Note: the PDK is modified. The flow below ran on ASAP7 with modified .lib files, in which the cells' delays, pin capacitances and power were randomly rescaled. The results are therefore not those of the original ASAP7. The other PDK files (.lef, .gds, wire RC) are unchanged.

[config.mk]
export PLATFORM = asap7
export DESIGN_NAME = mem_arbiter
export DESIGN_NICKNAME = d
export VERILOG_FILES = /design/src/rtl/mem_arbiter.sv
export SDC_FILE = /design/constraint.sdc
export NUM_CORES = 1
export LEC_CHECK = 0
export BUFFER_PORTS_ARGS = -buffer_cell BUFx2_ASAP7_75t_R
export CORE_MARGIN = 1
export CORE_UTILIZATION = 40
export CORNER = WC
export DETAILED_ROUTE_END_ITERATION = 8
export PLACE_DENSITY = 0.77
export SLEW_MARGIN = 10
export SYNTH_ARGS = -nofsm -noshare
export SYNTH_HDL_FRONTEND = slang
export SYNTH_SLANG_ARGS = --single-unit
export TNS_END_PERCENT = 50
export WC_NLDM_LIB_FILES = /design/modified/asap7sc7p5t_AO_RVT_SS_nldm_211120.lib /design/modified/asap7sc7p5t_INVBUF_RVT_SS_nldm_220122.lib /design/modified/asap7sc7p5t_OA_RVT_SS_nldm_211120.lib /design/modified/asap7sc7p5t_SIMPLE_RVT_SS_nldm_211120.lib /design/modified/asap7sc7p5t_SEQ_RVT_SS_nldm_220123.lib
[constraint.sdc]
# times in ps, capacitances in fF
create_clock -name clk -period 570 [get_ports clk]
set_clock_uncertainty 10 [all_clocks]
set_input_delay 114 -clock clk [delete_from_list [all_inputs] [get_ports clk]]
set_output_delay 114 -clock clk [all_outputs]
set_load 0.5 [all_outputs]
[src/rtl/mem_arbiter.sv]
// mem_arbiter: shares one single-port memory between the instruction-fetch port
// and the data port of the core. One requester is granted at a time. The
// transaction is registered onto the memory bus. Completion comes back as a
// one-cycle ack pulse with read data.
//
// Optional feature: define MEM_ARB_TIMEOUT_EN to abort a memory access that
// gets no m_ack within TIMEOUT_CYCLES busy cycles. An aborted access returns
// 32'hDEADBEEF to the owner and raises the sticky err flag. Without the macro,
// BUSY waits for m_ack indefinitely and err is tied low.

package mem_arbiter_pkg;

  // Access size/sign encoding shared with the core's load/store unit.
  typedef enum logic [2:0] {
    MEM_B  = 3'b000,
    MEM_H  = 3'b001,
    MEM_W  = 3'b010,
    MEM_BU = 3'b100,
    MEM_HU = 3'b101
  } mem_op_t;

endpackage

module mem_arbiter
  import mem_arbiter_pkg::*;
#(
  parameter int ADDR_W         = 32,
  parameter int DATA_W         = 32,
  parameter int STARVE_LIMIT   = 4,
  parameter int TIMEOUT_CYCLES = 255
) (
  input  logic              clk,
  input  logic              resetn,

  // instruction-fetch requester
  input  logic              i_req,
  input  logic [ADDR_W-1:0] i_addr,
  output logic [DATA_W-1:0] i_rdata,
  output logic              i_ack,

  // data requester
  input  logic              d_req,
  input  logic              d_we,
  input  mem_op_t           d_op,
  input  logic [ADDR_W-1:0] d_addr,
  input  logic [DATA_W-1:0] d_wdata,
  output logic [DATA_W-1:0] d_rdata,
  output logic              d_ack,

  // downstream memory
  output logic              m_req,
  output logic              m_we,
  output mem_op_t           m_op,
  output logic [ADDR_W-1:0] m_addr,
  output logic [DATA_W-1:0] m_wdata,
  input  logic [DATA_W-1:0] m_rdata,
  input  logic              m_ack,

  // status
  output logic              busy,
  output logic              err
);

  // The streak counter must hold STARVE_LIMIT itself and is never narrower than 3 bits.
  localparam int STREAK_W = ($clog2(STARVE_LIMIT + 1) > 3) ? $clog2(STARVE_LIMIT + 1) : 3;
  localparam logic [STREAK_W-1:0] STARVE_MAX = STREAK_W'(STARVE_LIMIT);
  localparam logic [STREAK_W-1:0] STREAK_ONE = STREAK_W'(1);

  typedef enum logic [1:0] {
    IDLE = 2'd0,
    BUSY = 2'd1,
    RESP = 2'd2
  } state_t;

  // owner encoding: 0 = fetch port, 1 = data port
  state_t              state_reg,   state_next;
  logic                owner_reg,   owner_next;
  logic                m_req_reg,   m_req_next;
  logic                m_we_reg,    m_we_next;
  mem_op_t             m_op_reg,    m_op_next;
  logic [ADDR_W-1:0]   m_addr_reg,  m_addr_next;
  logic [DATA_W-1:0]   m_wdata_reg, m_wdata_next;
  logic [DATA_W-1:0]   i_rdata_reg, i_rdata_next;
  logic [DATA_W-1:0]   d_rdata_reg, d_rdata_next;
  logic                i_ack_reg,   i_ack_next;
  logic                d_ack_reg,   d_ack_next;
  logic [STREAK_W-1:0] streak_reg,  streak_next;

  // Completion request for the current BUSY cycle and the word handed back.
  logic                resp_go;
  logic [DATA_W-1:0]   resp_word;

  // The data port wins unless the fetch port is waiting and has been
  // passed over STARVE_LIMIT times in a row.
  logic                grant_data;
  assign grant_data = d_req && (!i_req || (streak_reg < STARVE_MAX));

`ifdef MEM_ARB_TIMEOUT_EN
  localparam int TO_W = ($clog2(TIMEOUT_CYCLES + 1) > 8) ? $clog2(TIMEOUT_CYCLES + 1) : 8;
  localparam logic [TO_W-1:0]   TO_LAST      = TO_W'(TIMEOUT_CYCLES - 1);
  localparam logic [TO_W-1:0]   TO_ONE       = TO_W'(1);
  localparam logic [DATA_W-1:0] TIMEOUT_WORD = DATA_W'(32'hDEADBEEF);

  logic [TO_W-1:0] to_cnt_reg, to_cnt_next;
  logic            err_reg,    err_next;
`else
  // The timeout depth only matters when the timeout is compiled in.
  logic unused_timeout_cfg;
  assign unused_timeout_cfg = (TIMEOUT_CYCLES != 0);
`endif

  // Next-state and next-output logic; every register holds unless changed here.
  always_comb begin
    state_next   = state_reg;
    owner_next   = owner_reg;
    m_req_next   = m_req_reg;
    m_we_next    = m_we_reg;
    m_op_next    = m_op_reg;
    m_addr_next  = m_addr_reg;
    m_wdata_next = m_wdata_reg;
    i_rdata_next = i_rdata_reg;
    d_rdata_next = d_rdata_reg;
    i_ack_next   = 1'b0;
    d_ack_next   = 1'b0;
    streak_next  = streak_reg;
    resp_go      = 1'b0;
    resp_word    = m_rdata;
`ifdef MEM_ARB_TIMEOUT_EN
    to_cnt_next  = to_cnt_reg;
    err_next     = err_reg;
`endif

    case (state_reg)
      IDLE: begin
        // With no fetch waiting, the fetch port cannot be starving.
        if (!i_req) begin
          streak_next = '0;
        end
        if (i_req || d_req) begin
          state_next = BUSY;
          m_req_next = 1'b1;
`ifdef MEM_ARB_TIMEOUT_EN
          to_cnt_next = '0;
`endif
          if (grant_data) begin
            owner_next   = 1'b1;
            m_we_next    = d_we;
            m_op_next    = d_op;
            m_addr_next  = d_addr;
            m_wdata_next = d_wdata;
            // Count only grants that make a waiting fetch wait longer.
            if (i_req && (streak_reg < STARVE_MAX)) begin
              streak_next = streak_reg + STREAK_ONE;
            end
          end else begin
            owner_next   = 1'b0;
            m_we_next    = 1'b0;
            m_op_next    = MEM_W;
            m_addr_next  = i_addr;
            m_wdata_next = '0;
            streak_next  = '0;
          end
        end
      end

      BUSY: begin
        if (m_ack) begin
          resp_go = 1'b1;
        end
`ifdef MEM_ARB_TIMEOUT_EN
        // A real m_ack on the expiry cycle takes priority over the abort.
        else if (to_cnt_reg == TO_LAST) begin
          resp_go   = 1'b1;
          resp_word = TIMEOUT_WORD;
          err_next  = 1'b1;
        end else begin
          to_cnt_next = to_cnt_reg + TO_ONE;
        end
`endif
        if (resp_go) begin
          state_next = RESP;
          m_req_next = 1'b0;
          if (owner_reg) begin
            d_ack_next   = 1'b1;
            d_rdata_next = resp_word;
          end else begin
            i_ack_next   = 1'b1;
            i_rdata_next = resp_word;
          end
        end
      end

      RESP: begin
        // The owner's ack pulse is on the outputs this cycle. The requester
        // updates its req before the next IDLE sample, so it is never re-granted.
        state_next = IDLE;
      end

      default: begin
        state_next = IDLE;
        m_req_next = 1'b0;
      end
    endcase
  end

  // State and output registers; reset abandons any in-flight access.
  always_ff @(posedge clk or negedge resetn) begin
    if (!resetn) begin
      state_reg   <= IDLE;
      owner_reg   <= 1'b0;
      m_req_reg   <= 1'b0;
      m_we_reg    <= 1'b0;
      m_op_reg    <= MEM_B;
      m_addr_reg  <= '0;
      m_wdata_reg <= '0;
      i_rdata_reg <= '0;
      d_rdata_reg <= '0;
      i_ack_reg   <= 1'b0;
      d_ack_reg   <= 1'b0;
      streak_reg  <= '0;
    end else begin
      state_reg   <= state_next;
      owner_reg   <= owner_next;
      m_req_reg   <= m_req_next;
      m_we_reg    <= m_we_next;
      m_op_reg    <= m_op_next;
      m_addr_reg  <= m_addr_next;
      m_wdata_reg <= m_wdata_next;
      i_rdata_reg <= i_rdata_next;
      d_rdata_reg <= d_rdata_next;
      i_ack_reg   <= i_ack_next;
      d_ack_reg   <= d_ack_next;
      streak_reg  <= streak_next;
    end
  end

`ifdef MEM_ARB_TIMEOUT_EN
  // Busy-cycle counter and sticky error flag for aborted accesses.
  always_ff @(posedge clk or negedge resetn) begin
    if (!resetn) begin
      to_cnt_reg <= '0;
      err_reg    <= 1'b0;
    end else begin
      to_cnt_reg <= to_cnt_next;
      err_reg    <= err_next;
    end
  end

  assign err = err_reg;
`else
  assign err = 1'b0;
`endif

  assign m_req   = m_req_reg;
  assign m_we    = m_we_reg;
  assign m_op    = m_op_reg;
  assign m_addr  = m_addr_reg;
  assign m_wdata = m_wdata_reg;
  assign i_rdata = i_rdata_reg;
  assign d_rdata = d_rdata_reg;
  assign i_ack   = i_ack_reg;
  assign d_ack   = d_ack_reg;
  assign busy    = (state_reg != IDLE);

endmodule

[asap7_excerpts/config.mk]
# From asap7/config.mk (excerpt)
# A value set with ?= is a default, which the design's own settings replace.
export DONT_USE_CELLS          = *x1p*_ASAP7* *xp*_ASAP7*
export DONT_USE_CELLS          += SDF* ICG*
export IO_PLACER_H             ?= M4
export IO_PLACER_V             ?= M5
export PLACE_DENSITY ?= 0.60
export MIN_ROUTING_LAYER       ?= M2
export MIN_CLK_ROUTING_LAYER   ?= M4
export MAX_ROUTING_LAYER       ?= M7
[asap7_excerpts/tech.lef]
# From asap7/lef/asap7_tech_1x_201209.lef (excerpt)
LAYER M1
  TYPE ROUTING ;
  DIRECTION VERTICAL ;
  PITCH 0.036 ;
  WIDTH 0.018 ;
END M1
LAYER M2
  TYPE ROUTING ;
  DIRECTION HORIZONTAL ;
  WIDTH 0.018 ;
  PITCH 0.045 0.036 ;
END M2
LAYER M3
  TYPE ROUTING ;
  DIRECTION VERTICAL ;
  PITCH 0.036 ;
  WIDTH 0.018 ;
END M3
LAYER M4
  TYPE ROUTING ;
  DIRECTION HORIZONTAL ;
  PITCH 0.048 ;
  WIDTH 0.024 ;
END M4
LAYER M5
  TYPE ROUTING ;
  DIRECTION VERTICAL ;
  PITCH 0.048 ;
  WIDTH 0.024 ;
END M5
LAYER M6
  TYPE ROUTING ;
  DIRECTION HORIZONTAL ;
  PITCH 0.064 ;
  WIDTH 0.032 ;
END M6
LAYER M7
  TYPE ROUTING ;
  DIRECTION VERTICAL ;
  PITCH 0.064 ;
  WIDTH 0.032 ;
  TYPE ROUTING ;
  DIRECTION VERTICAL ;
END M7
# From asap7/lef/asap7sc7p5t_28_R_1x_220121a.lef (excerpt)
SITE asap7sc7p5t
  CLASS CORE ;
  SIZE 0.054 BY 0.270 ;
END asap7sc7p5t
[asap7_excerpts/setRC.tcl]
# From asap7/setRC.tcl (excerpt)
# Resistance in kohm and capacitance in fF, per um of wire. Final timing uses extracted values instead.
set_layer_rc -layer M2 -resistance 4.62311E-02 -capacitance 1.84542E-01
set_layer_rc -layer M3 -resistance 3.63251E-02 -capacitance 1.53955E-01
set_layer_rc -layer M4 -resistance 2.03083E-02 -capacitance 1.89434E-01
set_layer_rc -layer M5 -resistance 1.93005E-02 -capacitance 1.71593E-01
set_layer_rc -layer M6 -resistance 1.18619E-02 -capacitance 1.76146E-01
set_layer_rc -layer M7 -resistance 1.25311E-02 -capacitance 1.47030E-01
set_wire_rc -signal -resistance 3.23151E-02 -capacitance 1.73323E-01
set_wire_rc -clock -resistance 5.13971E-02 -capacitance 1.44549E-01
[asap7_excerpts/modified/cells.lib]
/* modified .lib (not the original values) */
/* An excerpt, not the whole library; the values are the modified ones that the flow read. Cells:
   for some kinds of gate, the type with the most instances after synthesis of the first run. Some
   cells of the worst setup path after synthesis of the first run are included. Delay tables are
   given for some arcs of that path, cut to the rows and columns near its slews and loads. Further
   tables are examples, with their first few index points only. All files have the units and
   conditions of the first. Other cells, attributes and tables are omitted. */
/* /design/modified/asap7sc7p5t_AO_RVT_SS_nldm_211120.lib (modified) */
library (asap7sc7p5t_AO_RVT_SS_nldm_211120) {
  delay_model : table_lookup;
  capacitive_load_unit (1,ff);
  leakage_power_unit : "1pW";
  time_unit : "1ps";
  voltage_unit : "1V";
  nom_voltage : 0.63;
  lu_table_template (delay_template_7x7_x1) {
    variable_1 : input_net_transition;
    variable_2 : total_output_net_capacitance;
  }
  power_lut_template (power_template_7x7_x1) {
    variable_1 : input_transition_time;
    variable_2 : total_output_net_capacitance;
  }
  cell (AO21x2_ASAP7_75t_R) {
    area : 0.10206;
    pin (Y) {
      direction : output;
      function : "(A1 * A2) + (B)";
      timing () {
        related_pin : "A2";
        timing_sense : positive_unate;
        timing_type : combinational;
        cell_rise (delay_template_7x7_x1) {
          index_1 ("20, 40, 80");
          index_2 ("1.44, 2.88, 5.76");
          values ( \
            "38.8963, 45.4222, 56.9093", \
            "46.0923, 52.5891, 64.0422", \
            "57.1287, 63.843, 75.4742" \
          );
        }
      }
    }
    pin (A1) {
      direction : input;
      capacitance : 0.478906;
      rise_capacitance : 0.478906;
      fall_capacitance : 0.472462;
    }
    pin (A2) {
      direction : input;
      capacitance : 0.492608;
      rise_capacitance : 0.492608;
      fall_capacitance : 0.492511;
    }
    pin (B) {
      direction : input;
      capacitance : 0.493168;
      rise_capacitance : 0.489677;
      fall_capacitance : 0.493168;
    }
  }
  cell (AO32x1_ASAP7_75t_R) {
    area : 0.11664;
    leakage_power () {
      value : 4343.21;
    }
    pin (Y) {
      direction : output;
      function : "(A1 * A2 * A3) + (B1 * B2)";
      internal_power () {
        related_pin : "B2";
        when : "(!A1 * !A2 * !A3 * B1)";
        rise_power (power_template_7x7_x1) {
          index_1 ("5, 10");
          index_2 ("0.72, 1.44");
          values ( \
            "0.0614783, 0.0633753", \
            "0.0604304, 0.0624063" \
          );
        }
      }
    }
    pin (A1) {
      direction : input;
      capacitance : 0.43429;
      rise_capacitance : 0.431619;
      fall_capacitance : 0.43429;
    }
    pin (A2) {
      direction : input;
      capacitance : 0.356054;
      rise_capacitance : 0.356054;
      fall_capacitance : 0.35356;
    }
    pin (A3) {
      direction : input;
      capacitance : 0.400973;
      rise_capacitance : 0.400973;
      fall_capacitance : 0.397421;
    }
    pin (B1) {
      direction : input;
      capacitance : 0.386315;
      rise_capacitance : 0.386315;
      fall_capacitance : 0.386096;
    }
    pin (B2) {
      direction : input;
      capacitance : 0.346977;
      rise_capacitance : 0.346977;
      fall_capacitance : 0.343081;
    }
  }
}
/* /design/modified/asap7sc7p5t_INVBUF_RVT_SS_nldm_220122.lib (modified) */
library (asap7sc7p5t_INVBUF_RVT_SS_nldm_211120) {
  lu_table_template (delay_template_7x7_x1) {
    variable_1 : input_net_transition;
    variable_2 : total_output_net_capacitance;
  }
  power_lut_template (power_template_7x7_x1) {
    variable_1 : input_transition_time;
    variable_2 : total_output_net_capacitance;
  }
  cell (BUFx2_ASAP7_75t_R) {
    area : 0.0729;
    leakage_power () {
      value : 3451.2;
    }
    pin (Y) {
      direction : output;
      function : "A";
    }
    pin (A) {
      direction : input;
      capacitance : 0.410265;
      rise_capacitance : 0.410265;
      fall_capacitance : 0.410164;
    }
  }
  cell (BUFx3_ASAP7_75t_R) {
    area : 0.08748;
    pin (Y) {
      direction : output;
      function : "A";
      timing () {
        related_pin : "A";
        timing_sense : positive_unate;
        timing_type : combinational;
        cell_rise (delay_template_7x7_x1) {
          index_1 ("20, 40");
          index_2 ("2.88, 5.76, 11.52");
          values ( \
            "32.1122, 39.0748, 52.2293", \
            "39.1306, 46.0619, 59.2071" \
          );
        }
      }
    }
    pin (A) {
      direction : input;
      capacitance : 0.476043;
      rise_capacitance : 0.476001;
      fall_capacitance : 0.476043;
    }
  }
  cell (INVx1_ASAP7_75t_R) {
    area : 0.04374;
    leakage_power () {
      value : 1477.96;
    }
    pin (Y) {
      direction : output;
      function : "!A";
      timing () {
        related_pin : "A";
        timing_sense : negative_unate;
        timing_type : combinational;
        cell_fall (delay_template_7x7_x1) {
          index_1 ("5, 10");
          index_2 ("0.72, 1.44");
          values ( \
            "7.20969, 10.3593", \
            "8.93427, 11.9927" \
          );
        }
      }
      internal_power () {
        related_pin : "A";
        rise_power (power_template_7x7_x1) {
          index_1 ("5, 10, 20");
          index_2 ("0.72, 1.44");
          values ( \
            "0.0814966, 0.0827547", \
            "0.079167, 0.0809602", \
            "0.0764975, 0.0777373" \
          );
        }
      }
    }
    pin (A) {
      direction : input;
      capacitance : 0.590341;
      rise_capacitance : 0.590341;
      fall_capacitance : 0.589674;
    }
  }
  cell (INVx2_ASAP7_75t_R) {
    area : 0.05832;
    pin (Y) {
      direction : output;
      function : "!A";
      timing () {
        related_pin : "A";
        timing_sense : negative_unate;
        timing_type : combinational;
        cell_rise (delay_template_7x7_x1) {
          index_1 ("40, 80, 160");
          index_2 ("1.44, 2.88, 5.76");
          values ( \
            "17.0024, 23.1782, 32.1864", \
            "22.4612, 31.0172, 43.7018", \
            "29.4011, 41.0459, 58.6996" \
          );
        }
      }
    }
    pin (A) {
      direction : input;
      capacitance : 1.13155;
      rise_capacitance : 1.13155;
      fall_capacitance : 1.1298;
    }
  }
}
/* /design/modified/asap7sc7p5t_OA_RVT_SS_nldm_211120.lib (modified) */
library (asap7sc7p5t_OA_RVT_SS_nldm_211120) {
  lu_table_template (delay_template_7x7_x1) {
    variable_1 : input_net_transition;
    variable_2 : total_output_net_capacitance;
  }
  cell (OAI21x1_ASAP7_75t_R) {
    area : 0.11664;
    leakage_power () {
      value : 4467.55;
    }
    pin (Y) {
      direction : output;
      function : "(!A1 * !A2) + (!B)";
      timing () {
        related_pin : "A1";
        timing_sense : negative_unate;
        timing_type : combinational;
        cell_rise (delay_template_7x7_x1) {
          index_1 ("5, 10, 20");
          index_2 ("0.72, 1.44");
          values ( \
            "18.4368, 24.1417", \
            "20.1579, 25.8358", \
            "23.849, 29.5412" \
          );
        }
      }
    }
    pin (A1) {
      direction : input;
      capacitance : 0.781462;
      rise_capacitance : 0.781462;
      fall_capacitance : 0.774045;
    }
    pin (A2) {
      direction : input;
      capacitance : 0.664519;
      rise_capacitance : 0.664519;
      fall_capacitance : 0.663099;
    }
    pin (B) {
      direction : input;
      capacitance : 0.887346;
      rise_capacitance : 0.886646;
      fall_capacitance : 0.887346;
    }
  }
}
/* /design/modified/asap7sc7p5t_SIMPLE_RVT_SS_nldm_211120.lib (modified) */
library (asap7sc7p5t_SIMPLE_RVT_SS_nldm_211120) {
  lu_table_template (delay_template_7x7_x1) {
    variable_1 : input_net_transition;
    variable_2 : total_output_net_capacitance;
  }
  cell (AND2x2_ASAP7_75t_R) {
    area : 0.08748;
    leakage_power () {
      value : 4087.81;
    }
    pin (Y) {
      direction : output;
      function : "(A * B)";
      timing () {
        related_pin : "A";
        timing_sense : positive_unate;
        timing_type : combinational;
        cell_rise (delay_template_7x7_x1) {
          index_1 ("5, 10, 20");
          index_2 ("1.44, 2.88");
          values ( \
            "24.0819, 28.9105", \
            "25.2954, 30.1217", \
            "27.5248, 32.336" \
          );
        }
      }
    }
    pin (A) {
      direction : input;
      capacitance : 0.469871;
      rise_capacitance : 0.469871;
      fall_capacitance : 0.459012;
    }
    pin (B) {
      direction : input;
      capacitance : 0.514907;
      rise_capacitance : 0.514382;
      fall_capacitance : 0.514907;
    }
  }
  cell (NAND2x1_ASAP7_75t_R) {
    area : 0.08748;
    leakage_power () {
      value : 2712.93;
    }
    pin (Y) {
      direction : output;
      function : "(!A) + (!B)";
      timing () {
        related_pin : "A";
        timing_sense : negative_unate;
        timing_type : combinational;
        cell_rise (delay_template_7x7_x1) {
          index_1 ("5, 10");
          index_2 ("0.72, 1.44");
          values ( \
            "17.5116, 23.0643", \
            "19.4351, 25.0355" \
          );
        }
      }
    }
    pin (A) {
      direction : input;
      capacitance : 0.952646;
      rise_capacitance : 0.952646;
      fall_capacitance : 0.919193;
    }
    pin (B) {
      direction : input;
      capacitance : 0.952177;
      rise_capacitance : 0.952083;
      fall_capacitance : 0.952177;
    }
  }
  cell (NOR2x1_ASAP7_75t_R) {
    area : 0.08748;
    leakage_power () {
      value : 2786.21;
    }
    pin (Y) {
      direction : output;
      function : "(!A * !B)";
      timing () {
        related_pin : "A";
        timing_sense : negative_unate;
        timing_type : combinational;
        cell_rise (delay_template_7x7_x1) {
          index_1 ("5, 10, 20");
          index_2 ("0.72, 1.44, 2.88");
          values ( \
            "10.598, 14.132, 21.1231", \
            "11.8384, 15.3987, 22.4184", \
            "13.9857, 17.5726, 24.635" \
          );
        }
      }
    }
    pin (A) {
      direction : input;
      capacitance : 0.714556;
      rise_capacitance : 0.69395;
      fall_capacitance : 0.714556;
    }
    pin (B) {
      direction : input;
      capacitance : 0.726297;
      rise_capacitance : 0.726297;
      fall_capacitance : 0.724988;
    }
  }
  cell (OR4x2_ASAP7_75t_R) {
    area : 0.11664;
    leakage_power () {
      value : 2823.55;
    }
    pin (Y) {
      direction : output;
      function : "(A) + (B) + (C) + (D)";
      timing () {
        related_pin : "D";
        timing_sense : positive_unate;
        timing_type : combinational;
        cell_fall (delay_template_7x7_x1) {
          index_1 ("5, 10");
          index_2 ("2.88, 5.76");
          values ( \
            "88.7497, 101.765", \
            "90.0199, 103.03" \
          );
        }
      }
    }
    pin (A) {
      direction : input;
      capacitance : 0.497165;
      rise_capacitance : 0.497165;
      fall_capacitance : 0.494585;
    }
    pin (B) {
      direction : input;
      capacitance : 0.456991;
      rise_capacitance : 0.451804;
      fall_capacitance : 0.456991;
    }
    pin (C) {
      direction : input;
      capacitance : 0.454856;
      rise_capacitance : 0.448739;
      fall_capacitance : 0.454856;
    }
    pin (D) {
      direction : input;
      capacitance : 0.470957;
      rise_capacitance : 0.462546;
      fall_capacitance : 0.470957;
    }
  }
  cell (TIEHIx1_ASAP7_75t_R) {
    area : 0.04374;
    leakage_power () {
      value : 1.80563;
    }
    pin (H) {
      direction : output;
      function : "1";
    }
  }
}
/* /design/modified/asap7sc7p5t_SEQ_RVT_SS_nldm_220123.lib (modified) */
library (asap7sc7p5t_SEQ_RVT_SS_nldm_220123) {
  lu_table_template (delay_template_7x7) {
    variable_1 : input_net_transition;
    variable_2 : total_output_net_capacitance;
  }
  power_lut_template (passive_power_template_7x1) {
    variable_1 : input_transition_time;
  }
  cell (DFFASRHQNx1_ASAP7_75t_R) {
    area : 0.37908;
    leakage_power () {
      value : 6887.55;
    }
    pin (QN) {
      direction : output;
      function : "IQN";
      timing () {
        related_pin : "CLK";
        timing_sense : non_unate;
        timing_type : rising_edge;
        cell_rise (delay_template_7x7) {
          index_1 ("5, 10");
          index_2 ("0.72, 1.44, 2.88");
          values ( \
            "70.8864, 78.5294, 91.2029", \
            "72.6179, 80.2747, 92.9446" \
          );
        }
      }
    }
    pin (CLK) {
      direction : input;
      capacitance : 0.329826;
      rise_capacitance : 0.329826;
      fall_capacitance : 0.329381;
      internal_power () {
        when : "(!D * !RESETN * !SETN * !QN)";
        rise_power (passive_power_template_7x1) {
          index_1 ("5, 10, 20");
          values ( \
            "0.123115, 0.122204, 0.120759" \
          );
        }
      }
    }
    pin (D) {
      direction : input;
      capacitance : 0.401136;
      rise_capacitance : 0.401136;
      fall_capacitance : 0.396487;
    }
    pin (RESETN) {
      direction : input;
      capacitance : 0.535059;
      rise_capacitance : 0.535059;
      fall_capacitance : 0.53281;
    }
    pin (SETN) {
      direction : input;
      capacitance : 0.780072;
      rise_capacitance : 0.780072;
      fall_capacitance : 0.779684;
    }
    ff (IQN,IQNN) {
      clear : "!SETN";
      clocked_on : "CLK";
      next_state : "!D";
      preset : "!RESETN";
    }
  }
}
# results with the modified .lib
# Yosys cells after proc, flatten, opt, wreduce, memory -nomap -nowiden
# Index checks and enable logic that the tools add are counted.
[totals]
elab_cells = 55
output_inout_bits = 137
regBits = 141
[classes]
n_reduce_logical = 12
eq_ne = 4
addsub = 1
n_bitwise = 2
magnitude_cmp = 1
n_mux = 23
[op_table]
columns = ["cell", "count"]
rows = [
  ["$mux W32", 2],
  ["$mux W3", 5],
  ["$mux W1", 12],
  ["$reduce_and A3 Y1", 3],
  ["$mux W2", 2],
  ["$ne A2 B2 Y1 const B", 2],
  ["$pmux W2 S2", 1],
  ["$reduce_and A2 Y1", 2],
  ["$add A3 B1 Y3 const B", 1],
  ["$lt A3 B3 Y1 const B", 1],
  ["$pmux W1 S3", 1],
  ["$eq A2 B1 Y1 const B", 1],
  ["$eq A2 B2 Y1 const B", 1],
  ["$logic_and A1 B1 Y1", 2],
  ["$logic_not A2 Y1", 1],
  ["$logic_or A1 B1 Y1", 2],
  ["$not A1 Y1", 2],
  ["$reduce_bool A2 Y1", 1],
  ["$logic_not A1 Y1", 1],
]

# Longest topological paths before layout
# Gate-level depths: netlist of the first run.
[logic_depth]
word_depth = 5
mapped_depth = 7
ltp_nobuf = 4

# Worst setup path before layout of the first run
# Ideal clock, no wire load.
[synth_path]
kind = "input-to-reg"
start = "input port m_ack"
end = "register d_rdata_reg[10] (netlist: d_rdata[10])"
cell_stages = 5
setup_time_ps = 32.1
path_slack_ps = 204.6
arrival_ps = 323.3
required_ps = 527.9
path_cell_list = "INVx1 OR4x2 INVx2 BUFx3 AO21x2"
[synth_between]
elab_chain_len = 3
[synth_rtl]
columns = ["element", "line_no", "source"]
rows = [
  ["from (decl)", "57", "input logic m_ack,"],
  ["$mux W1", "167", "if (m_ack) begin"],
  ["$mux W1", "133", "case (state_reg)"],
  ["$reduce_and A3 Y1 (no source line)", "--", ""],
  ["to (signal assigned)", "230", "d_rdata_reg <= d_rdata_next;"],
  ["to (decl)", "84", "logic [DATA_W-1:0] d_rdata_reg, d_rdata_next;"],
]
# No other way between the ends. The select of a mux whose other input is x is not followed.
# A chain may end at the register's enable or synchronous reset.

# Worst setup path after layout of the first run
[layout_path]
start = "register state_reg[0]"
end = "output port busy"
[layout_between]
elab_chain_len = 1
[layout_rtl]
columns = ["element", "line_no", "source"]
rows = [
  ["from (decl)", "76", "state_t state_reg, state_next;"],
  ["from (signal assigned)", "222", "state_reg <= state_next;"],
  ["$reduce_bool A2 Y1", "263", "assign busy = (state_reg != IDLE);"],
  ["to (decl)", "60", "output logic busy,"],
]
# No other way between the ends.

# Use of the excerpt's cells after synthesis of the first run
[synth_cell_usage]
columns = ["cell_type", "count", "total_area_um2"]
rows = [
  ["INVx1", 146, 6.386],
  ["DFFASRHQNx1", 141, 53.450],
  ["BUFx2", 58, 4.228],
  ["AO32x1", 38, 4.432],
  ["AND2x2", 34, 2.974],
  ["NAND2x1", 33, 2.887],
  ["NOR2x1", 32, 2.799],
  ["AO21x2", 29, 2.960],
  ["BUFx3", 11, 0.962],
  ["OAI21x1", 3, 0.350],
  ["OR4x2", 1, 0.117],
  ["INVx2", 1, 0.058],
  ["TIEHIx1", 1, 0.044],
  ["types not in the excerpt (10)", 121, 13.953],
  ["all cells", 649, 95.601],
]

# Worst setup path after synthesis of the first run, arc by arc
# Ideal clock, no wire load.
[synth_launch]
kind = "input-to-reg"
port_arrival_ps = 114.0
[synth_path_arcs]
columns = ["cell_type", "arc", "edges", "in_slew_ps", "load_cap_fF", "cell_delay_ps"]
rows = [
  ["INVx1", "A to Y", "rise to fall", 0.0, 0.47, 4.4],
  ["OR4x2", "D to Y", "fall to fall", 5.8, 4.88, 98.0],
  ["INVx2", "A to Y", "fall to rise", 52.8, 3.33, 27.3],
  ["BUFx3", "A to Y", "rise to rise", 32.8, 4.93, 41.5],
  ["AO21x2", "A2 to Y", "rise to rise", 31.1, 0.40, 38.2],
]
[synth_path_end]
arrival_ps = 323.3
required_ps = 527.9
path_slack_ps = 204.6

# results with the modified .lib
==> results.cfg, run 1 <==
[cts]
cts_resized = 0
htreeDepth = 4
tritoncts.num_buffers = 17
worst_setup_hold_path_clk_slew_ps = 22
cts.root.buffer_cell = BUFx4
clk_path_buf_depth = 2
clock_latency_ps = 116
cts_tree = built
post-cts-setup-buffers = 0
holdBufCountCts = 0
clkSinkCount = 141

[final_layout]
final_util = 0.5406
fin_nets = 1152
syn2layout_area_growth_pct = 31.58
post-route-cell-area_um2 = 125.8
antennaDiodeCount = 0
finalNonFillerCells = 1140
layout-drive-gt1-share = 0.3735

[sta]
slew_headroom = 0.3985
fin_crit_sh = 0.9493
slew_violations = 0
worstMarginPinSlew_ps = 192.5
shortest_period_the_worst_path_allows_ps = 541.1
finalHoldViolCount = 0
finalSetupViolations = 0
grt_setup_unrepaired = no
tns_ps = 0
timing.hold.ws_ps = 19.95
fin_ws_ps = 28.88
fmaxAchievable_ghz = 1.848

[floorplanning]
std_cell_rows = 56
floorplan.die.height_um = 17.46
fp.dieW_um = 17.46
io_pins = 274
placeableCoreArea_um2 = 232.7
dieArea_um2 = 304.8
floorplan.initialDensity = 0.4108

[grt]
grt_use_m4 = 0.05537
grt_pass1_wl_um = 3450
gr-usage-m3 = 0.1496
gr-max-usage-layer = M2
first_global_vias = 6806
grtUsagem2 = 0.1968
gr-total-overflow = 0
largest_net_degree_at_the_start_of_global_routing = 74
gr-usage-all-layers = 0.08770

[routing]
routed_wire_length_per_instance_um = 1.943
detailroute.wirelength.m3_um = 922
drtIter0Drc = 146
drt.antenna.violating_nets = 0
m4_wirelength_um = 392
routed_wirelength_um = 2215
routed_via_density = 6.257
detailroute.via_count = 7133
drt-m2-wl_um = 755
remaining_drc_errors = 0
detailedRoute.firstPassIterationCount = 4

[critical_path]
worstPathArrival_ps = 417
worstSetupPathType = reg2out
critical_path.startpoint_type = flop
r2r-end = d_rdata[10]$_DFFE_PN0P_
critPathCaptureType = output pin
crit_required_ps = 446
largest_fanout_on_the_critical_path = 40
timing.reg2reg.worst_path_depth = 4
r2r_start = state_reg[1]$_DFFE_PN0P_
reg2reg_slack_ps = 171

[place]
dp_worst_setup_slack_ps = 135.9
placed_cells = 1108
globalplace.congestion = 0.5542
placement.cell_area_um2 = 119.8
numPortBuffers = 272
dp_hpwl_um = 1652

[pwr]
finalPower_uw = 884.6
ir_drop_mv = 2.524
leakagePower_nw = 2227
p_per_area_nw_per_um2 = 7032

[yosys]
ys_types = 23
synthesized_area_um2 = 95.60
synth_seq_cells = 141
part_of_the_yosys_area_used_for_sequential_elements = 0.5591
post_synth.cell_area_avg_um2 = 0.1473
synth_warnings = 1
synthCells = 649

[flow_run]
drv.max_cap_violation_count = 0

[status]
status = complete, no violations

[hold_path]
depth_of_the_worst_hold_timing_path = 2
timing.hold.worst_endpoint = state_reg[1]$_DFFE_PN0P_
hold_class = in2reg
hold_start = m_ack
## worst max-delay path, stage by stage (launching register included)
cell and delay [ps]:
DFFASRHQNx1 97, AND2x2 39, BUFx3 73, INVx1 42
BUFx2 43
## synthesized netlist by cell type
cell type	count	area (um^2)
AOI21x1	32	3.732
DFFASRHQNx1	141	53.45
INVx1	146	6.386
AO21x2	29	2.960
OR4x2	1	0.1166
BUFx3	11	0.9623
OAI21x1	3	0.3499
AO21x1	38	3.324
TIEHIx1	1	0.04374
TIELOx1	1	0.04374
NAND2x1	33	2.887
BUFx6f	9	1.312
BUFx2	58	4.228
OR3x1	1	0.08748
AND4x1	2	0.2041
AND3x1	3	0.2624
AND2x2	34	2.974
AOI22x1	32	4.666
OA21x2	2	0.2041
AND5x1	1	0.1166
INVx2	1	0.05832
AO32x1	38	4.432
NOR2x1	32	2.799
## metal layers
layer  vias up  part of all wire
M7           -                 0
M6           0                 0
M5           0             0.065
M4         143              0.18
M3         620              0.42
M2        3754              0.34
M1        2616                 -
## layout by cell type (no fill, tap or decap), drive strengths merged
master       n
OAI21        3
AOI22       32
AND2        34
TIEHI      141
OA21         2
OR3          1
AND5         1
AOI21       32
AO21        67
AO32        38
BUF        310
AND3         3
INV        154
NOR2        32
AND4         2
DFFASRHQN  141
NAND2       33
OR4          1
TIELO        1
## area by class of cell
type	count	area (um^2)
multi-input cells	281	29.12
inverters	147	6.444
fillers	1192	106.9
flip-flops and latches	141	53.45
tie cells	142	6.211
clock inverters	7	0.5395
clock buffers	25	5.409
repair buffers	285	21.36
well taps	112	3.266
## power breakdown
part | switching, mW | leakage [nW] | internal, mW
registers | 0.0549 | 567 | 0.226
clock network | 0.0774 | 224 | 0.126
logic | 0.200 | 1440 | 0.198
total | 0.332 | 2230 | 0.550
## cells by family (layout without fill, tap and decap cells)
group / after synthesis / in the layout / share of synthesized area
flip-flops: 141 / 141 / 0.5591
buffers and inverters: 225 / 464 / 0.1354
other: 2 / 142 / 0.0009151
AO/OA/AOI/OAI: 174 / 174 / 0.2057
AND/OR/NAND/NOR: 107 / 107 / 0.09883
## worst max path at each step
stage                                        start                       to  slack (ps)  cells after the start
final                     state_reg[0]$_DFFE_PN0P_                     busy          29                      4
after global routing      state_reg[0]$_DFFE_PN0P_                     busy           4                      4
after CTS                 state_reg[0]$_DFFE_PN0P_                     busy          25                      4
after detailed placement                     m_ack  d_rdata[10]$_DFFE_PN0P_         136                      5
after global placement                       m_ack   d_rdata[9]$_DFFE_PN0P_         139                      5
after floorplan                              m_ack  d_rdata[10]$_DFFE_PN0P_         205                      5
No activity file was read; power rests on OpenSTA's default activity.
==> run 2: changes to the inputs <==
- BUFFER_PORTS_ARGS: -buffer_cell BUFx2_ASAP7_75t_R -> unset
- DONT_BUFFER_PORTS: unset -> 1
- PLACE_DENSITY: 0.77 -> 0.67
# results with the modified .lib
==> run 2 against run 1 <==
Utilization down 4.2 points. Critical path depth is 1 lower. Sequential power about the same. Via count down 8.2%. Flip-flop and latch count unchanged. Fmax up 7.9%. Worst hold slack got worse by 8.9 ps. Critical path type unchanged. Critical endpoint unchanged. Largest cell class unchanged.
==> results.cfg, run 2 (synthesized netlist as in run 1, its figures left out) <==
[routing]
detailedRoute.firstPassIterationCount = 4
m4_wirelength_um = 364
drt-m2-wl_um = 714
detailroute.via_count = 6550
routed_via_density = 6.537
drt.antenna.violating_nets = 0
remaining_drc_errors = 0
routed_wire_length_per_instance_um = 2.151
drtIter0Drc = 190
highest_signal_layer = M5
routed_wirelength_um = 2155
detailroute.wirelength.m3_um = 954

[sta]
fin_crit_sh = 0.8796
finalSetupViolations = 0
tns_ps = 0
slew_headroom = 0.3528
worstMarginPinSlew_ps = 207.1
slew_violations = 0
shortest_period_the_worst_path_allows_ps = 501.4
fmaxAchievable_ghz = 1.995
grt_setup_unrepaired = no
finalHoldViolCount = 0

[place]
numPortBuffers = 0
placement.cell_area_um2 = 99.63
dp_hpwl_um = 1505
globalplace.congestion = 0.5597

[critical_path]
critPathCaptureType = output pin
worst_setup_path_endpoint = busy
timing.reg2reg.worst_path_depth = 5
timing.critical_path.slowest_stage_cell = DFFASRHQNx1
worstPathArrival_ps = 377
reg2reg_slack_ps = 121
r2r_start = streak_reg[2]$_DFFE_PN0P_
worstSetupPathType = reg2out
worstPathCellList = AND2x2 > BUFx3 > INVx1
crit_required_ps = 446
critical_path.startpoint_type = flop
timing.critical_path.from = state_reg[1]$_DFFE_PN0P_
critical-path-max-stage-delay_ps = 106
largest_fanout_on_the_critical_path = 40
r2r-end = m_addr[0]$_DFFE_PN0P_

[cts]
post-cts-setup-buffers = 0
clock_latency_ps = 116
holdBufCountCts = 129
clk_path_buf_depth = 2
clkSinkCount = 141
tritoncts.num_buffers = 17
cts.root.buffer_cell = BUFx4
cts_tree = built
htreeDepth = 4
worst_setup_hold_path_clk_slew_ps = 21

[final_layout]
fillCellCount = 1142
post-route-cell-area_um2 = 116.0
total_area_of_sequential_cells_um2 = 53.45
layout_commonest_cell = INVx1
fin_nets = 1016
antennaDiodeCount = 0
syn2layout_area_growth_pct = 21.35
multi_input_comb_area_um2 = 29.12
layout-drive-gt1-share = 0.2764
layout.cells.most_common_list = 146 x INVx1, 141 x DFFASRHQNx1, 141 x TIEHIx1

[pwr]
ir_drop_mv = 2.840
leakagePower_nw = 1952
p_per_area_nw_per_um2 = 6958
finalPower_uw = 807.3

[floorplanning]
placeableCoreArea_um2 = 232.7
floorplan.die.height_um = 17.46
fp.dieW_um = 17.46
std_cell_rows = 56
floorplan.initialDensity = 0.4108
io_pins = 274
dieArea_um2 = 304.8

[grt]
gr-total-overflow = 0
gr-usage-all-layers = 0.08486
first_global_vias = 6410
grt_pass1_wl_um = 3309
largest_net_degree_at_the_start_of_global_routing = 142

[status]
status = complete, no violations

[hold_path]
hold_class = in2async

[flow_run]
drv.max_cap_violation_count = 0
[run 2: layer usage]
layer | vias up | GRT usage
M7 | - | 0
M6 | 0 | 0
M5 | 0 | 0.02944
M4 | 129 | 0.05576
M3 | 596 | 0.1574
M2 | 3483 | 0.1793
M1 | 2342 | -
[run 2: metrics by stage]
stage / cells / setup slack (ps) / util / hold slack [ps]
after floorplan: 789 / 204.6 / - / 65.91
after global placement: 834 / 155.7 / 0.4281 / 70.69
after detailed placement: 834 / 152.4 / 0.4281 / 70.33
after CTS: 993 / 61.94 / 0.4926 / 0.1977
after global routing: 1002 / 47.54 / 0.4986 / 0.9544
final: 1002 / 68.65 / 0.4986 / 11.02
[run 2: cell type report]
type / instances / area share
tie cells: 142 / 0.05354
repair buffers: 149 / 0.1037
well taps: 112 / 0.02815
inverters: 147 / 0.05555
clock buffers: 24 / 0.04399
flip-flops and latches: 141 / 0.4607
multi-input cells: 281 / 0.2510
clock inverters: 6 / 0.003393
[run 2: how the worst min path moves through the flow]
stage / startpoint / to / cells past startpoint
after floorplan: m_req$_DFFE_PN0P_ / m_req$_DFFE_PN0P_ / 1
after global placement: m_addr[25]$_DFFE_PN0P_ / m_addr[25]$_DFFE_PN0P_ / 1
after detailed placement: m_req$_DFFE_PN0P_ / m_req$_DFFE_PN0P_ / 1
after CTS: m_rdata[24] / d_rdata[24]$_DFFE_PN0P_ / 1
after global routing: resetn / d_rdata[16]$_DFFE_PN0P_ / 2
final: resetn / i_rdata[16]$_DFFE_PN0P_ / 2
[run 2: worst max-delay path, delay by kind of cell, from the launching register on]
family,cells,cell delay (ps)
buf+inv,2,109
flops,1,106
simple gates,1,42
[run 2: report_power, final]
part,internal [mW],switching [mW]
combinational,0.148,0.183
clock,0.118,0.0729
sequential,0.226,0.0568
==> run 3: changes to the inputs <==
- BUFFER_PORTS_ARGS: unset -> -buffer_cell BUFx2_ASAP7_75t_R
- DONT_BUFFER_PORTS: 1 -> unset
- GPL_TIMING_DRIVEN: unset -> 0
- PLACE_DENSITY: 0.67 -> 0.77
# results with the modified .lib
==> run 3 against run 2 <==
Flip-flop and latch count stayed put. Via count is 13% higher. Sequential share of layout area is 5.4 points lower. First-iteration DRC count is 52% lower. Sequential power hardly changed. Fmax is 1.4% lower. Utilization is 6.6 points higher. Worst hold slack worse by 1.1 ps. Largest cell class unchanged. Highest routed layer unchanged.
==> results.cfg, run 3 (synthesized netlist as in run 1, its figures left out) <==
[status]
status = complete, no violations

[critical_path]
critPathTopFamily = buffers and inverters
r2r-end = m_addr[18]$_DFFE_PN0P_
critical_path.startpoint_type = flop
crit_required_ps = 446
timing.critical_path.slowest_stage_cell = DFFASRHQNx1
critPathCaptureType = output pin
worstPathArrival_ps = 384
dominant_cell_type_by_count_on_the_critical_path = BUFx2
worstSetupPathType = reg2out
reg2reg_slack_ps = 171
largest_fanout_on_the_critical_path = 10
number_of_buffer_and_inverter_instances_along_the_worst_setup_path = 3
r2r_start = state_reg[1]$_DFFE_PN0P_
critical-path-max-stage-delay_ps = 105
timing.reg2reg.worst_path_depth = 6
worstPathCellList = AND2x2 > BUFx2 > INVx1 > BUFx2
path_depth = 4

[final_layout]
layout-drive-gt1-share = 0.4124
layout_commonest_cell = BUFx2
layout.cells.most_common_list = 331 x BUFx2, 146 x INVx1, 141 x DFFASRHQNx1, 141 x TIEHIx1
final_util = 0.5648
syn2layout_area_growth_pct = 37.47
antennaDiodeCount = 0
fin_nets = 1220
total_area_of_sequential_cells_um2 = 53.45
multi_input_comb_area_um2 = 29.12
fillCellCount = 1271

[cts]
post-cts-setup-buffers = 0
htreeDepth = 4
cts.root.buffer_cell = BUFx4
cts_resized = 0
clkSinkCount = 141
worst_setup_hold_path_clk_slew_ps = 21
clk_path_buf_depth = 2
holdBufCountCts = 1
cts_tree = built
clock_latency_ps = 117
tritoncts.num_buffers = 17

[floorplanning]
dieArea_um2 = 304.8
placeableCoreArea_um2 = 232.7
io_pins = 274
fp.dieW_um = 17.46
std_cell_rows = 56
floorplan.die.height_um = 17.46
floorplan.initialDensity = 0.4108

[routing]
drt.antenna.violating_nets = 0
remaining_drc_errors = 0
detailedRoute.firstPassIterationCount = 4
routed_wire_length_per_instance_um = 1.931
routed_via_density = 6.123
routed_wirelength_um = 2333
detailroute.via_count = 7396
drtIter0Drc = 92

[sta]
grt_setup_unrepaired = no
fin_ws_ps = 61.67
slew_headroom = 0.6640
tns_ps = 0
fin_crit_sh = 0.8918
shortest_period_the_worst_path_allows_ps = 508.3
fmaxAchievable_ghz = 1.967
finalSetupViolations = 0
worstMarginPinSlew_ps = 107.5
slew_violations = 0
finalHoldViolCount = 0

[grt]
grt_pass1_wl_um = 3629
first_global_vias = 7087
largest_net_degree_at_the_start_of_global_routing = 60
gr-total-overflow = 0
gr-usage-all-layers = 0.09264

[place]
dp_hpwl_um = 1826
numPortBuffers = 272
dp_worst_setup_slack_ps = 140.0
globalplace.congestion = 0.5536

[pwr]
p_per_area_nw_per_um2 = 7031
leakagePower_nw = 2427
ir_drop_mv = 2.279

[flow_run]
drv.max_cap_violation_count = 0

[hold_path]
hold_class = in2async
## run 3: changes by cell type in the layout (fill, tap and decap cells not counted)
cell and change:
BUFx2 +195, BUFx6f +7, BUFx3 +3, BUFx16f +1
BUFx24 -1, BUFx8 -1, INVx2 -1, INVx3 +1
INVx4 +1, INVx5 +1
## run 3: per-stage QoR
step | cells | area (um^2) | hold WS, ps | power [mW]
final | 1208 | 131.4 | 9.935 | 0.9241
after global routing | 1208 | 131.4 | 4.615 | 0.9736
after CTS | 1208 | 131.4 | 11.31 | 0.9324
after detailed placement | 1175 | 125.7 | 70.47 | 0.7314
after global placement | 1173 | 124.8 | 70.10 | 0.7230
after floorplan | 789 | 101.7 | 65.91 | 0.5648
## run 3: metal layers
layer / up-vias / part of all wire / wire (um) / GRT usage
M1: 2752 / - / - / -
M2: 3882 / 0.33 / 767 / 0.1950
M3: 616 / 0.42 / 985 / 0.1650
M4: 146 / 0.19 / 434 / 0.06863
M5: 0 / 0.062 / 145 / 0.03436
M6: 0 / 0 / 0 / 0
M7: - / 0 / 0 / 0
## run 3: worst max path at each step
stage                             startpoint                      end  slack (ps)
floorplan                              m_ack  d_rdata[10]$_DFFE_PN0P_         205
CTS                 state_reg[1]$_DFFE_PN0P_                     busy          56
global placement                      resetn   m_addr[11]$_DFFE_PN0P_          71
detailed placement                     m_ack   d_rdata[7]$_DFFE_PN0P_         140
finish              state_reg[1]$_DFFE_PN0P_                     busy          62
global route        state_reg[1]$_DFFE_PN0P_                     busy          43
## run 3: power breakdown
| group | switching (mW) | leakage, nW | internal [mW] | total, mW |
|---|---|---|---|---|
| Clock | 0.0785 | 213 | 0.119 | 0.198 |
| Combinational | 0.213 | 1650 | 0.229 | 0.444 |
| Sequential | 0.0551 | 567 | 0.226 | 0.282 |
| Total | 0.347 | 2430 | 0.575 | 0.924 |
## run 3: area by class of cell
type | count | share of cell area
sequential | 141 | 0.4067
multi-input combinational | 281 | 0.2215
timing repair buffer | 275 | 0.1578
buffer | 78 | 0.04948
inverter | 147 | 0.04903
tie | 142 | 0.04726
clock buffer | 24 | 0.03883
tap | 112 | 0.02485
clock inverter | 8 | 0.004548
## run 3: worst reg2reg max path, stage delays in order (launching register included)
cell and delay (ps):
DFFASRHQNx1 105, AND2x2 48, OAI21x1 25, BUFx3 52, BUFx3 59, AOI21x1 36
AOI22x1 28
